--- src/rtl/lab3_mem_refill_arbiter.sv ---
// Purpose : merges the cacheline memreq streams of two blocking caches (port 0 = icache,
//           port 1 = dcache) onto one memory port and routes responses back in order.
// Latency : zero cycles on both paths. Requests and responses pass straight through.
// Backpressure: a request is accepted only while the in-order ID FIFO has room.
//           A response is accepted only when the owning cache is ready.
//
// Ports:
//   clk, reset             clock and synchronous active-high reset
//   req0_* / req1_*        val/rdy/msg request inputs from icache / dcache
//   memreq_*               val/rdy/msg granted request toward memory
//   memresp_*              val/rdy/msg response from memory
//   resp0_* / resp1_*      val/rdy/msg responses back to icache / dcache
//   num_grants0/1, num_stall  32-bit statistics counters, present only when
//                          LAB3_MEM_ARB_STATS_EN is defined
//
// Messages are opaque bit vectors and are never modified.

module lab3_mem_refill_arbiter #(
   parameter int p_req_nbits       = 175,
   parameter int p_resp_nbits      = 145,
   parameter int p_num_outstanding = 2
)(
   input  logic                    clk,
   input  logic                    reset,

   input  logic                    req0_val,
   output logic                    req0_rdy,
   input  logic [p_req_nbits-1:0]  req0_msg,

   input  logic                    req1_val,
   output logic                    req1_rdy,
   input  logic [p_req_nbits-1:0]  req1_msg,

   output logic                    memreq_val,
   input  logic                    memreq_rdy,
   output logic [p_req_nbits-1:0]  memreq_msg,

   input  logic                    memresp_val,
   output logic                    memresp_rdy,
   input  logic [p_resp_nbits-1:0] memresp_msg,

   output logic                    resp0_val,
   input  logic                    resp0_rdy,
   output logic [p_resp_nbits-1:0] resp0_msg,

   output logic                    resp1_val,
   input  logic                    resp1_rdy,
   output logic [p_resp_nbits-1:0] resp1_msg
`ifdef LAB3_MEM_ARB_STATS_EN
   ,
   output logic [31:0]             num_grants0,
   output logic [31:0]             num_grants1,
   output logic [31:0]             num_stall
`endif
);

   localparam int PTR_W = (p_num_outstanding > 1) ? $clog2(p_num_outstanding) : 1;
   localparam int CNT_W = $clog2(p_num_outstanding + 1);
   localparam logic [PTR_W-1:0] PTR_LAST = PTR_W'(p_num_outstanding - 1);
   localparam logic [CNT_W-1:0] CNT_MAX  = CNT_W'(p_num_outstanding);

   // ---------------------------------------------------------------------
   // State
   // ---------------------------------------------------------------------
   logic                         prio_reg;   // port favoured on a tie
   logic [p_num_outstanding-1:0] id_fifo;    // one bit per outstanding request: issuing port
   logic [PTR_W-1:0]             enq_ptr;
   logic [PTR_W-1:0]             deq_ptr;
   logic [CNT_W-1:0]             count;

   logic fifo_full;
   logic fifo_empty;
   logic any_val;
   logic grant;
   logic head;
   logic req_fire;
   logic resp_fire;

   function automatic logic [PTR_W-1:0] ptr_next(input logic [PTR_W-1:0] p);
      return (p == PTR_LAST) ? '0 : p + PTR_W'(1);
   endfunction

   assign fifo_full  = (count == CNT_MAX);
   assign fifo_empty = (count == '0);
   assign head       = id_fifo[deq_ptr];

   // ---------------------------------------------------------------------
   // Request path
   // ---------------------------------------------------------------------
   // The tie-break only matters when both ports are valid. With neither valid, grant
   // defaults to 0, so req0_rdy still reflects downstream readiness. It depends on
   // the request valids only through grant selection.
   always_comb begin
      any_val = req0_val | req1_val;
      grant   = 1'b0;
      if (req0_val && req1_val) grant = prio_reg;
      else if (req1_val)        grant = 1'b1;
   end

   assign memreq_val = any_val & ~fifo_full;
   assign memreq_msg = !any_val ? '0 : (grant ? req1_msg : req0_msg);
   assign req0_rdy   = memreq_rdy & ~fifo_full & (grant == 1'b0);
   assign req1_rdy   = memreq_rdy & ~fifo_full & (grant == 1'b1);
   assign req_fire   = memreq_val & memreq_rdy;

   // ---------------------------------------------------------------------
   // Response path: memory returns in request order, so the FIFO head names the owner
   // ---------------------------------------------------------------------
   assign resp0_val   = memresp_val & ~fifo_empty & (head == 1'b0);
   assign resp1_val   = memresp_val & ~fifo_empty & (head == 1'b1);
   assign resp0_msg   = memresp_msg;
   assign resp1_msg   = memresp_msg;
   assign memresp_rdy = ~fifo_empty & (head ? resp1_rdy : resp0_rdy);
   assign resp_fire   = memresp_val & memresp_rdy;

   // ---------------------------------------------------------------------
   // Sequential state. A full FIFO blocks enqueue even in a cycle that dequeues,
   // so there is no combinational path from memresp to the request ports.
   // ---------------------------------------------------------------------
   always_ff @(posedge clk) begin
      if (reset) begin
         prio_reg <= 1'b0;
         id_fifo  <= '0;
         enq_ptr  <= '0;
         deq_ptr  <= '0;
         count    <= '0;
      end else begin
         if (req_fire) begin
            id_fifo[enq_ptr] <= grant;
            enq_ptr          <= ptr_next(enq_ptr);
            prio_reg         <= ~grant;
         end
         if (resp_fire) begin
            deq_ptr <= ptr_next(deq_ptr);
         end
         case ({req_fire, resp_fire})
            2'b10:   count <= count + CNT_W'(1);
            2'b01:   count <= count - CNT_W'(1);
            default: count <= count;
         endcase
      end
   end

`ifdef LAB3_MEM_ARB_STATS_EN
   // Counters wrap naturally modulo 2^32.
   always_ff @(posedge clk) begin
      if (reset) begin
         num_grants0 <= '0;
         num_grants1 <= '0;
         num_stall   <= '0;
      end else begin
         if (req_fire && !grant) num_grants0 <= num_grants0 + 32'd1;
         if (req_fire &&  grant) num_grants1 <= num_grants1 + 32'd1;
         if (any_val && !req_fire) num_stall <= num_stall + 32'd1;
      end
   end
`endif

   // A response with nothing outstanding cannot be routed and indicates a broken memory model.
   a_no_stray_resp: assert property (@(posedge clk) disable iff (reset)
                                     !(memresp_val && fifo_empty));

endmodule

--- config.mk ---
export PLATFORM = ihp-sg13g2
export DESIGN_NAME = lab3_mem_refill_arbiter
export DESIGN_NICKNAME = d
export VERILOG_FILES = /design/src/rtl/lab3_mem_refill_arbiter.sv
export SDC_FILE = /design/constraint.sdc
export NUM_CORES = 1
export LEC_CHECK = 0
export ABC_AREA = 1
export BUFFER_PORTS_ARGS = -buffer_cell sg13g2_buf_2
export CAP_MARGIN = 10
export CORE_AREA = 25 25 306 309
export DETAILED_ROUTE_END_ITERATION = 8
export DIE_AREA = 0 0 331 334
export SYNTH_ARGS = -nofsm -noshare
export SYNTH_HDL_FRONTEND = slang
export SYNTH_SLANG_ARGS = --single-unit
export TNS_END_PERCENT = 50
--- constraint.sdc ---
create_clock -name clk -period 1.8 [get_ports clk]
set_input_delay 0.18 -clock clk [delete_from_list [all_inputs] [get_ports clk]]
set_output_delay 0.18 -clock clk [all_outputs]
set_load 0.02 [all_outputs]
* After elaboration in Yosys (flattened, before gate mapping)
Cells that the tools add are included.
** Cells by class
- Add/sub/neg operators :: 4
- Magnitude comparators :: 3
- Equality and inequality tests :: 3
- Mux-type cells :: 13
- Bitwise logic cells :: 15
- Reduce and logical (&&, ||, !) cells :: 4
** Operators by type and width (number)
- $mux W175 :: 2
- $and A1 B1 Y1 :: 10
- $mux W1 :: 8
- $eq A2 B2 Y1 const B :: 2
- $lt A1 B2 Y1 const B :: 2
- $not A1 Y1 :: 4
- $pmux W2 S2 :: 1
- $add A1 B1 Y1 const B :: 2
- $add A2 B1 Y2 const B :: 1
- $bwmux W2 :: 1
- $eq A2 B1 Y1 const B :: 1
- $logic_and A1 B1 Y1 :: 2
- $logic_not A2 Y1 :: 1
- $reduce_bool A2 Y1 :: 1
- $sub A2 B1 Y2 const B :: 1
- $demux W1 S1 :: 1
- $ge A1 B1 Y1 const B :: 1
- $or A1 B1 Y1 :: 1
** Word-level totals
- Bits in registers :: 7
- Input bits :: 503
- Output and inout port bits :: 471
- Word-level logic and storage cells :: 47

* Depth between registers and ports, before layout
Gate-level depths: netlist of the first run.
- Depth after elaboration :: 7
- Gate-level depth with buffers :: 10

* Least setup slack after synthesis of the first run
OpenSTA, ideal clock, no wires.
- Kind :: input -> output
- Start point :: input req0_val
- End point :: output memreq_msg[142]
- Data arrival time :: 852 ps
- Data required time :: 1620 ps
- Path slack :: 768 ps
- Stages on the path :: 8
- Path buffers :: 4
- Cell sequence :: buf_8 > inv_1 > o21ai_1 > buf_8 > buf_16 > buf_8 > nand3_1 > o21ai_1
** Between the ends
- Word-level cells in the longest chain between the ends :: 4
** Ends and longest elaborated chain
- start: declaration :: RTL line 26 : input logic req0_val,
- $logic_and A1 B1 Y1 :: RTL line 96 : if (req0_val && req1_val) grant = prio_reg;
- $mux W1 :: RTL line 96
- $mux W175 :: RTL line 101 : assign memreq_msg = !any_val ? '0 : (grant ? req1_msg : req0_msg);
- $mux W175 (*) :: RTL line 101
- end: declaration :: RTL line 36 : output logic [p_req_nbits-1:0] memreq_msg,
Every way passes the cells marked *; elsewhere a longest branch is shown, timed or not.

* Worst setup path after layout of the first run
- Start point :: register prio_reg
- End point :: output memreq_msg[90]
** Between the ends
- Word-level cells in the longest chain between the ends :: 3
** Ends and longest elaborated chain
- start: declaration :: RTL line 65 : logic prio_reg;
- start signal: assignment :: RTL line 131 : prio_reg <= ~grant;
- $mux W1 :: RTL line 96
- $mux W175 (2 in a row) :: RTL line 101
Every way passes these cells.

==> results of run 1 <==
logic make-up after synthesis:
| family | synth area share (%) |
|---|---|
| AO/OA/AOI/OAI | 20.6 |
| XOR/XNOR | 0.173 |
| buffers and inverters | 53.2 |
| flip-flops | 4.08 |
| other | 0.0863 |
| AND/OR/NAND/NOR | 21.8 |
metrics by stage:
step | hold slack, ns | setup WS (ns) | total power [mW]
floorplan | 0.230 | 0.768 | 1.45
global placement | 0.301 | 0.303 | 1.70
detailed placement | 0.304 | 0.216 | 1.71
CTS | 0.208 | 0.184 | 2.03
global route | 0.213 | 0.0632 | 2.16
finish | 0.219 | 0.205 | 2.02
power by group:
part / internal (mW) / switching (mW)
registers: 0.251 / 0.0169
clock network: 0.244 / 0.0650
logic: 0.607 / 0.829
total: 1.10 / 0.911
layout by cell type, fill, tap and decap left out, types with 6 or more instances in the layout:
cell type,instances
a21oi_1,6
buf_1,83
nand2_2,7
nand2_1,8
buf_2,556
nand3_1,179
tiehi,7
dfrbpq_1,7
o21ai_1,179
inv_1,184
final timing paths:
kind                  from        endpoint  slack, ns  cells after the start
setup reg to reg  count[1]        count[0]       0.83                      6
setup / recovery  prio_reg  memreq_msg[90]       0.21                      9
hold / removal       reset        count[1]       0.22                      2
hold reg to reg   prio_reg        prio_reg       0.31                      2
layout make-up:
class,count,area (µm²)
Fill cell,5992,67500
Timing Repair Buffer,644,5770
Multi-Input combinational cell,393,3580
Inverter,186,1020
Sequential cell,7,343
Clock buffer,3,136
Tie cell,7,50.8
Clock inverter,1,5.44
layer usage:
| metal | part of all wire, % | vias up |
|---|---|---|
| Metal1 | - | 3259 |
| Metal2 | 49 | 3197 |
| Metal3 | 45 | 283 |
| Metal4 | 4.7 | 20 |
| Metal5 | 2.0 | - |
worst max-delay path, stage by stage (launching register included):
cell and delay, ns:
dfrbpq_1 0.17, o21ai_1 0.13, buf_2 0.14, buf_16 0.09
buf_8 0.07, buf_1 0.14, buf_2 0.14, nand3_1 0.20
o21ai_1 0.09, buf_2 0.13
==> impl_metrics.toml, run 1 <==
[sta]
hold_viol = 0
period_minus_slack_ns = 1.59
setup_viol = 0
drv_fanout = 0
fmax_mhz = 627
setup_tns_ns = 0
clock_skew_ns = 0.000144
fin_crit_sh_pct = 88.6
slew_headroom_pct = 91.3
rsz0062_at_grt = "no"
worst_slew_pin_slew_ns = 0.219
maxSlewViolCount = 0

[status]
status = "finished clean"

[finish]
area.growth.synth_to_final_pct = 29.7
final_area_mm2 = 0.0109
fin_nets = 1745
post-route-util_pct = 13.9
largestRegisters = "count (2), id_fifo (2)"
antenna_cells = 0
fin_cells = 1241
layout-drive-gt1-share_pct = 46.6

[routing]
metal2Wirelength_um = 30200
drc = 0
ant_nets = 0
viasPerCell = 5.45
drt_first_iter_violations = 423
wl_metal3_um = 27600
drt-wirelength-per-cell_um = 50.0
route.metal4.wl_um = 2910
wl_um = 62000
via_count = 6759
detail_route.first_pass.iterations = 5

[synth]
postSynthAreaPerCell_um2 = 8.97
ys_warn_count = 1
synth_most_common_cell = "buf_1"
synth-seq-cells = 7
synth.largest_area_cell = "buf_1"
ys_top_cells_by_area = "buf_1 (26%), nand3_1 (19%), o21ai_1 (19%)"
ys_top_cells_by_count = "buf_1 (296), inv_1 (183), nand3_1 (179), o21ai_1 (179), buf_8 (28)"
seq_area_frac_synth_pct = 4.08
synth.cell_area_mm2 = 0.00841
syn_inst = 937
synth.distinct_cells = 24
ys.flop_type = "dfrbpq_1"
synth_top_area_share_pct = 25.6

[place]
dp.cells = 1237
placed_cell_area_mm2 = 0.0108
portBuffers = 538
place_hpwl_um = 58800
place.gp.congestion = 0.666

[clock_tree]
cts_setup_buffers = 0
cts_inserted_buffers = 3
clkTransAtPathRegs_ns = 0.02
clk_latency_ns = 0.12
clock-root-buffer = "buf_16"
clkSinkCount = 7
cts_resized = 0
holdBufCountCts = 0
clockBufferDepth = 2
tritoncts = "built"
htree_levels = 1

[critical_path]
worstPathMaxFanout = 8
crit_path_end_kind = "output port"
worstSetupStartpointType = "flip-flop"
crit_required_ns = 1.62
critical_path_class = "reg -> out"
arrival_ns = 1.41

[die]
die_area_mm2 = 0.111
die_h_um = 334
die-width_um = 331
core-area_mm2 = 0.0784
tapCellCount = 0
initial_core_util_pct = 10.7
pin_count = 974
rows = 74

[pwr]
irDropWorstVdd_mv = 3.92
power_density_mw_per_mm2 = 185
p_leak_nw = 4260

[grt]
grt_overflow = 0
grt_max_degree = 9
grtUsageTotal_pct = 6.83
grt_pass1_vias = 6915
metal4_usage_pct = 0.966
antenna_found_initial = 0
grt_util_metal3_pct = 11.0
busiest_layer = "Metal2"
use_metal2_pct = 15.2
grt_first_pass_wirelength_um = 76400

[run]
drv_cap = 0

[min_path]
worstHoldPathType = "in -> reg"
(Power assumes the default switching activity.)
==> run 2: changes to the inputs <==
--- a/config.mk
+++ b/config.mk
@@ -9,8 +9,10 @@
 export BUFFER_PORTS_ARGS = -buffer_cell sg13g2_buf_2
 export CAP_MARGIN = 10
 export CORE_AREA = 25 25 306 309
+export CTS_BUF_LIST = sg13g2_buf_4
 export DETAILED_ROUTE_END_ITERATION = 8
 export DIE_AREA = 0 0 331 334
+export SETUP_SLACK_MARGIN = 0.15
 export SYNTH_ARGS = -nofsm -noshare
 export SYNTH_HDL_FRONTEND = slang
 export SYNTH_SLANG_ARGS = --single-unit
==> run 2 against run 1 <==
Effect of this change: die area unchanged; clock skew about the same; final cell count unchanged; highest routed layer unchanged; combinational power about the same; largest power group unchanged.
==> impl_metrics.toml, run 2 (synthesis results as in run 1) <==
[status]
status = "finished clean"

[die]
tapCellCount = 0
die_area_mm2 = 0.111
die_h_um = 334
initial_core_util_pct = 10.7
core-area_mm2 = 0.0784
pin_count = 974
die-width_um = 331
rows = 74

[place]
portBuffers = 538
place_hpwl_um = 58800
placed_cell_area_mm2 = 0.0108
preCtsSetupSlack_ns = 0.216
place.gp.congestion = 0.666

[grt]
grt_max_degree = 9
grt_first_pass_wirelength_um = 76300
grtUsageTotal_pct = 6.82
grt_pass1_vias = 6914
grt_overflow = 0
antenna_found_initial = 0

[pwr]
power.internal_uw = 924
irDropWorstVdd_mv = 3.33
switching_power_uw = 885
p_leak_nw = 4260
clockPowerShare_pct = 5.9
power_density_mw_per_mm2 = 167
p_sw_share_pct = 48.8
seq_power_share_pct = 14.8
pwr-share-comb_pct = 79.3

[sta]
worst_slew_pin_slew_ns = 0.219
hold_ws_ns = 0.168
maxSlewViolCount = 0
drv_fanout = 0
rsz0062_at_grt = "yes"
fin_crit_sh_pct = 86.0
setup_tns_ns = 0
setup_viol = 0
slew_headroom_pct = 91.3
setup_ws_ns = 0.252
clock_skew_ns = 0.000342
fmax_mhz = 646
period_minus_slack_ns = 1.55
hold_viol = 0

[clock_tree]
tritoncts = "built"
clkTransAtPathRegs_ns = 0.04
clockBufferDepth = 2
clock-root-buffer = "buf_4"
cts_setup_buffers = 0
clkSinkCount = 7
htree_levels = 1
cts_inserted_buffers = 3
clk_latency_ns = 0.16

[finish]
antenna_cells = 0
final_common_cell = "buf_2"
multi_input_comb_area_mm2 = 0.00358
nFillCells = 5992
fin_nets = 1745
final_cell_mix = "buf_2 (559), inv_1 (184), o21ai_1 (179), nand3_1 (179), buf_1 (79)"
post-route-util_pct = 13.8
area.growth.synth_to_final_pct = 28.9
seq_area_um2 = 343
final_area_mm2 = 0.0108
largestRegisters = "count (2), id_fifo (2)"
layout-drive-gt1-share_pct = 46.9

[min_path]
hold_depth = 2
worstHoldPathType = "in -> reg"

[critical_path]
crit_chain = "o21ai_1 -> buf_2 -> buf_16 -> buf_8 -> buf_2 -> buf_8 -> nand3_1 -> o21ai_1 -> buf_2"
worstSetupStartpointType = "flip-flop"
reg2reg_depth = 8
worstPathMaxFanout = 8
critical_path_class = "reg -> out"
crit_required_ns = 1.62
critPathMaxStageDelay_ns = 0.18
crit_top_cell = "buf_2"
crit_path_end_kind = "output port"
cp_slowest_cell = "dfrbpq_1"
arrival_ns = 1.37

[routing]
detail_route.first_pass.iterations = 5
viasPerCell = 5.46
ant_nets = 0
via_count = 6781
wl_um = 62000
drt_first_iter_violations = 479
drt-wirelength-per-cell_um = 50.0
drc = 0

[run]
drv_cap = 0
run 2: power by group through the flow:
| stage | logic (mW) | registers, mW | clock network, mW |
|---|---|---|---|
| after floorplan | 1.19 | 0.267 | 0 |
| after detailed placement | 1.44 | 0.270 | 0 |
| after global placement | 1.43 | 0.270 | 0 |
| after CTS | 1.44 | 0.268 | 0.107 |
| after global routing | 1.57 | 0.270 | 0.116 |
| final | 1.44 | 0.268 | 0.107 |
run 2: path summary, 6_finish.rpt:
check	start	end	slack, ns
max	prio_reg	memreq_msg[90]	0.25
min	reset	count[1]	0.17
max reg2reg	deq_ptr	count[0]	0.86
min reg2reg	prio_reg	prio_reg	0.31
run 2: layout make-up:
cell class | count | share of cell area [%]
Clock buffer | 3 | 0.402
Clock inverter | 1 | 0.0502
Inverter | 186 | 9.43
Multi-Input combinational cell | 393 | 33.1
Sequential cell | 7 | 3.16
Tie cell | 7 | 0.469
Timing Repair Buffer | 644 | 53.4
run 2: critical path, delay by kind of cell (launching register included):
family | cells | cell delay, ns
compound gates | 2 | 0.20
buf+inv | 6 | 0.64
flops | 1 | 0.18
simple gates | 1 | 0.18
run 2: what timing repair did:
action | CTS | global route
resized for setup | 1 | 4
hold buffers | 0 | 0
pin swaps | 1 | 2
endpoints found under the setup margin | 1 | 20
run 2: per-stage QoR:
step	std cells	total power, mW
2_1_floorplan	943	1.45
3_3_place_gp	1236	1.70
3_5_place_dp	1237	1.71
4_1_cts	1241	1.82
5_1_grt	1241	1.96
6_report	1241	1.81
run 2: metal layers:
metal	vias to the layer above	track usage (%)	routed length, µm
Metal5	-	0.530	1230
Metal4	20	0.966	3030
Metal3	285	11.0	27700
Metal2	3216	15.2	30100
Metal1	3260	-	-
==> run 3: changes to the inputs <==
--- a/config.mk
+++ b/config.mk
@@ -6,12 +6,12 @@
 export NUM_CORES = 1
 export LEC_CHECK = 0
 export ABC_AREA = 1
-export BUFFER_PORTS_ARGS = -buffer_cell sg13g2_buf_2
+export BUFFER_PORTS_ARGS = -buffer_cell sg13g2_buf_1
 export CAP_MARGIN = 10
-export CORE_AREA = 25 25 306 309
+export CORE_AREA = 25 25 312 315
 export CTS_BUF_LIST = sg13g2_buf_4
 export DETAILED_ROUTE_END_ITERATION = 8
-export DIE_AREA = 0 0 331 334
+export DIE_AREA = 0 0 337 340
 export SETUP_SLACK_MARGIN = 0.15
 export SYNTH_ARGS = -nofsm -noshare
 export SYNTH_HDL_FRONTEND = slang
==> run 3 against run 2 <==
Effect of this change: largest cell class unchanged; cell area decreased by 8.1%; total power down 8.6%; sequential cell count stayed put; via count fell by 0.41%; register-to-register slack lost 0.02 ns; final cell count rose by 0.97%.
==> impl_metrics.toml, run 3 (synthesis results as in run 1) <==
[status]
status = "finished clean"

[finish]
final_cell_mix = "buf_1 (632), inv_1 (184), o21ai_1 (179), nand3_1 (179), buf_2 (15)"
antenna_cells = 0
area.growth.synth_to_final_pct = 18.5
fin_cells = 1253
largestRegisters = "count (2), id_fifo (2)"
final_area_mm2 = 0.00996
final_common_cell = "buf_1"
layout-drive-gt1-share_pct = 3.27
nFillCells = 6342
post-route-util_pct = 12.1
fin_nets = 1757

[routing]
drt-wirelength-per-cell_um = 49.8
wl_um = 62500
drt_first_iter_violations = 480
ant_nets = 0
via_count = 6753
drc = 0
viasPerCell = 5.39
detail_route.first_pass.iterations = 5

[sta]
worst_slew_pin_slew_ns = 0.253
setup_viol = 0
drv_fanout = 0
maxSlewViolCount = 0
slew_headroom_pct = 89.9
fmax_mhz = 644
setup_ws_ns = 0.246
fin_crit_sh_pct = 86.3
setup_tns_ns = 0
hold_viol = 0
rsz0062_at_grt = "yes"
clock_skew_ns = 0.00146
hold_ws_ns = 0.219
period_minus_slack_ns = 1.55

[run]
drv_cap = 0

[clock_tree]
tritoncts = "built"
clkSinkCount = 7
holdBufCountCts = 0
cts_inserted_buffers = 3
clk_latency_ns = 0.16
clkTransAtPathRegs_ns = 0.03
clock-root-buffer = "buf_4"
htree_levels = 1
clockBufferDepth = 2

[grt]
grt_max_degree = 9
antenna_found_initial = 0
grt_pass1_vias = 6608
grt_overflow = 0
grtUsageTotal_pct = 6.66
grt_first_pass_wirelength_um = 76400

[critical_path]
arrival_ns = 1.37
crit_path_end_kind = "output port"
crit_chain = "buf_1 -> inv_1 -> o21ai_1 -> buf_8 -> buf_8 -> buf_8 -> buf_1 -> buf_2 -> nand3_1 -> o21ai_1 -> buf_1"
worstSetupStartpointType = "input pin"
critical_path_class = "in -> out"
critPathMaxStageDelay_ns = 0.16
cp_slowest_cell = "o21ai_1"
crit_required_ns = 1.62
worstPathMaxFanout = 8

[pwr]
clockPowerShare_pct = 6.3
irDropWorstVdd_mv = 2.45
switching_power_uw = 874
power_density_mw_per_mm2 = 166
total_power_mw = 1.66
p_leak_nw = 4520
pwr-share-comb_pct = 77.5
p_sw_share_pct = 52.7
seq_power_share_pct = 16.1
power.internal_uw = 780

[min_path]
worstHoldPathType = "in -> reg"

[die]
die-width_um = 337
core-area_mm2 = 0.0823
pin_count = 974
die_area_mm2 = 0.115
die_h_um = 340
initial_core_util_pct = 10.2
rows = 76
tapCellCount = 0

[place]
place.gp.congestion = 0.664
portBuffers = 538
dp.cells = 1248
preCtsSetupSlack_ns = 0.161
place_hpwl_um = 59700
placed_cell_area_mm2 = 0.00989
[run 3: area by class of cell]
cell class	instances	area [µm²]	area share, %
repair buffers	656	4920	49.4
multi-input cells	393	3580	35.9
inverters	186	1020	10.3
flip-flops and latches	7	343	3.44
tie cells	7	50.8	0.510
clock buffers	3	43.5	0.437
clock inverters	1	5.44	0.0546
[run 3: final timing paths]
kind,slack (ns),startpoint,to,depth (start not counted)
hold reg to reg,0.31,prio_reg,prio_reg,2
setup / recovery,0.25,req0_val,memreq_msg[133],11
hold / removal,0.22,reset,count[0],2
setup reg to reg,0.84,count[1],count[1],6
[run 3: worst max-delay path, delay by kind of cell]
family                 cells  cell delay [ns]
AOI/OAI and AO/OA          2             0.21
buffers and inverters      8             0.90
and+or+nand+nor            1             0.08
[run 3: power by group through the flow]
stage / Sequential [mW] / Combinational, mW / Clock (mW)
2_1_floorplan: 0.267 / 1.19 / 0
3_3_place_gp: 0.269 / 1.28 / 0
3_5_place_dp: 0.270 / 1.29 / 0
4_1_cts: 0.268 / 1.29 / 0.104
5_1_grt: 0.271 / 1.41 / 0.111
6_report: 0.268 / 1.29 / 0.105
[run 3: repair_timing]
action	in CTS	in global routing
endpoints found under the setup margin	4	43
gates resized for setup	1	3
pin swaps	0	1
setup buffers	0	1
[run 3: layer usage]
layer   track usage [%]  vias to the layer above  part of all wire [%]  routed length (µm)
Metal4            0.769                       24                   4.4                2720
Metal2             14.6                     3164                    47               29300
Metal5            0.565                        -                   2.2                1370
Metal1                -                     3283                     -                   -
Metal3             11.1                      282                    47               29100
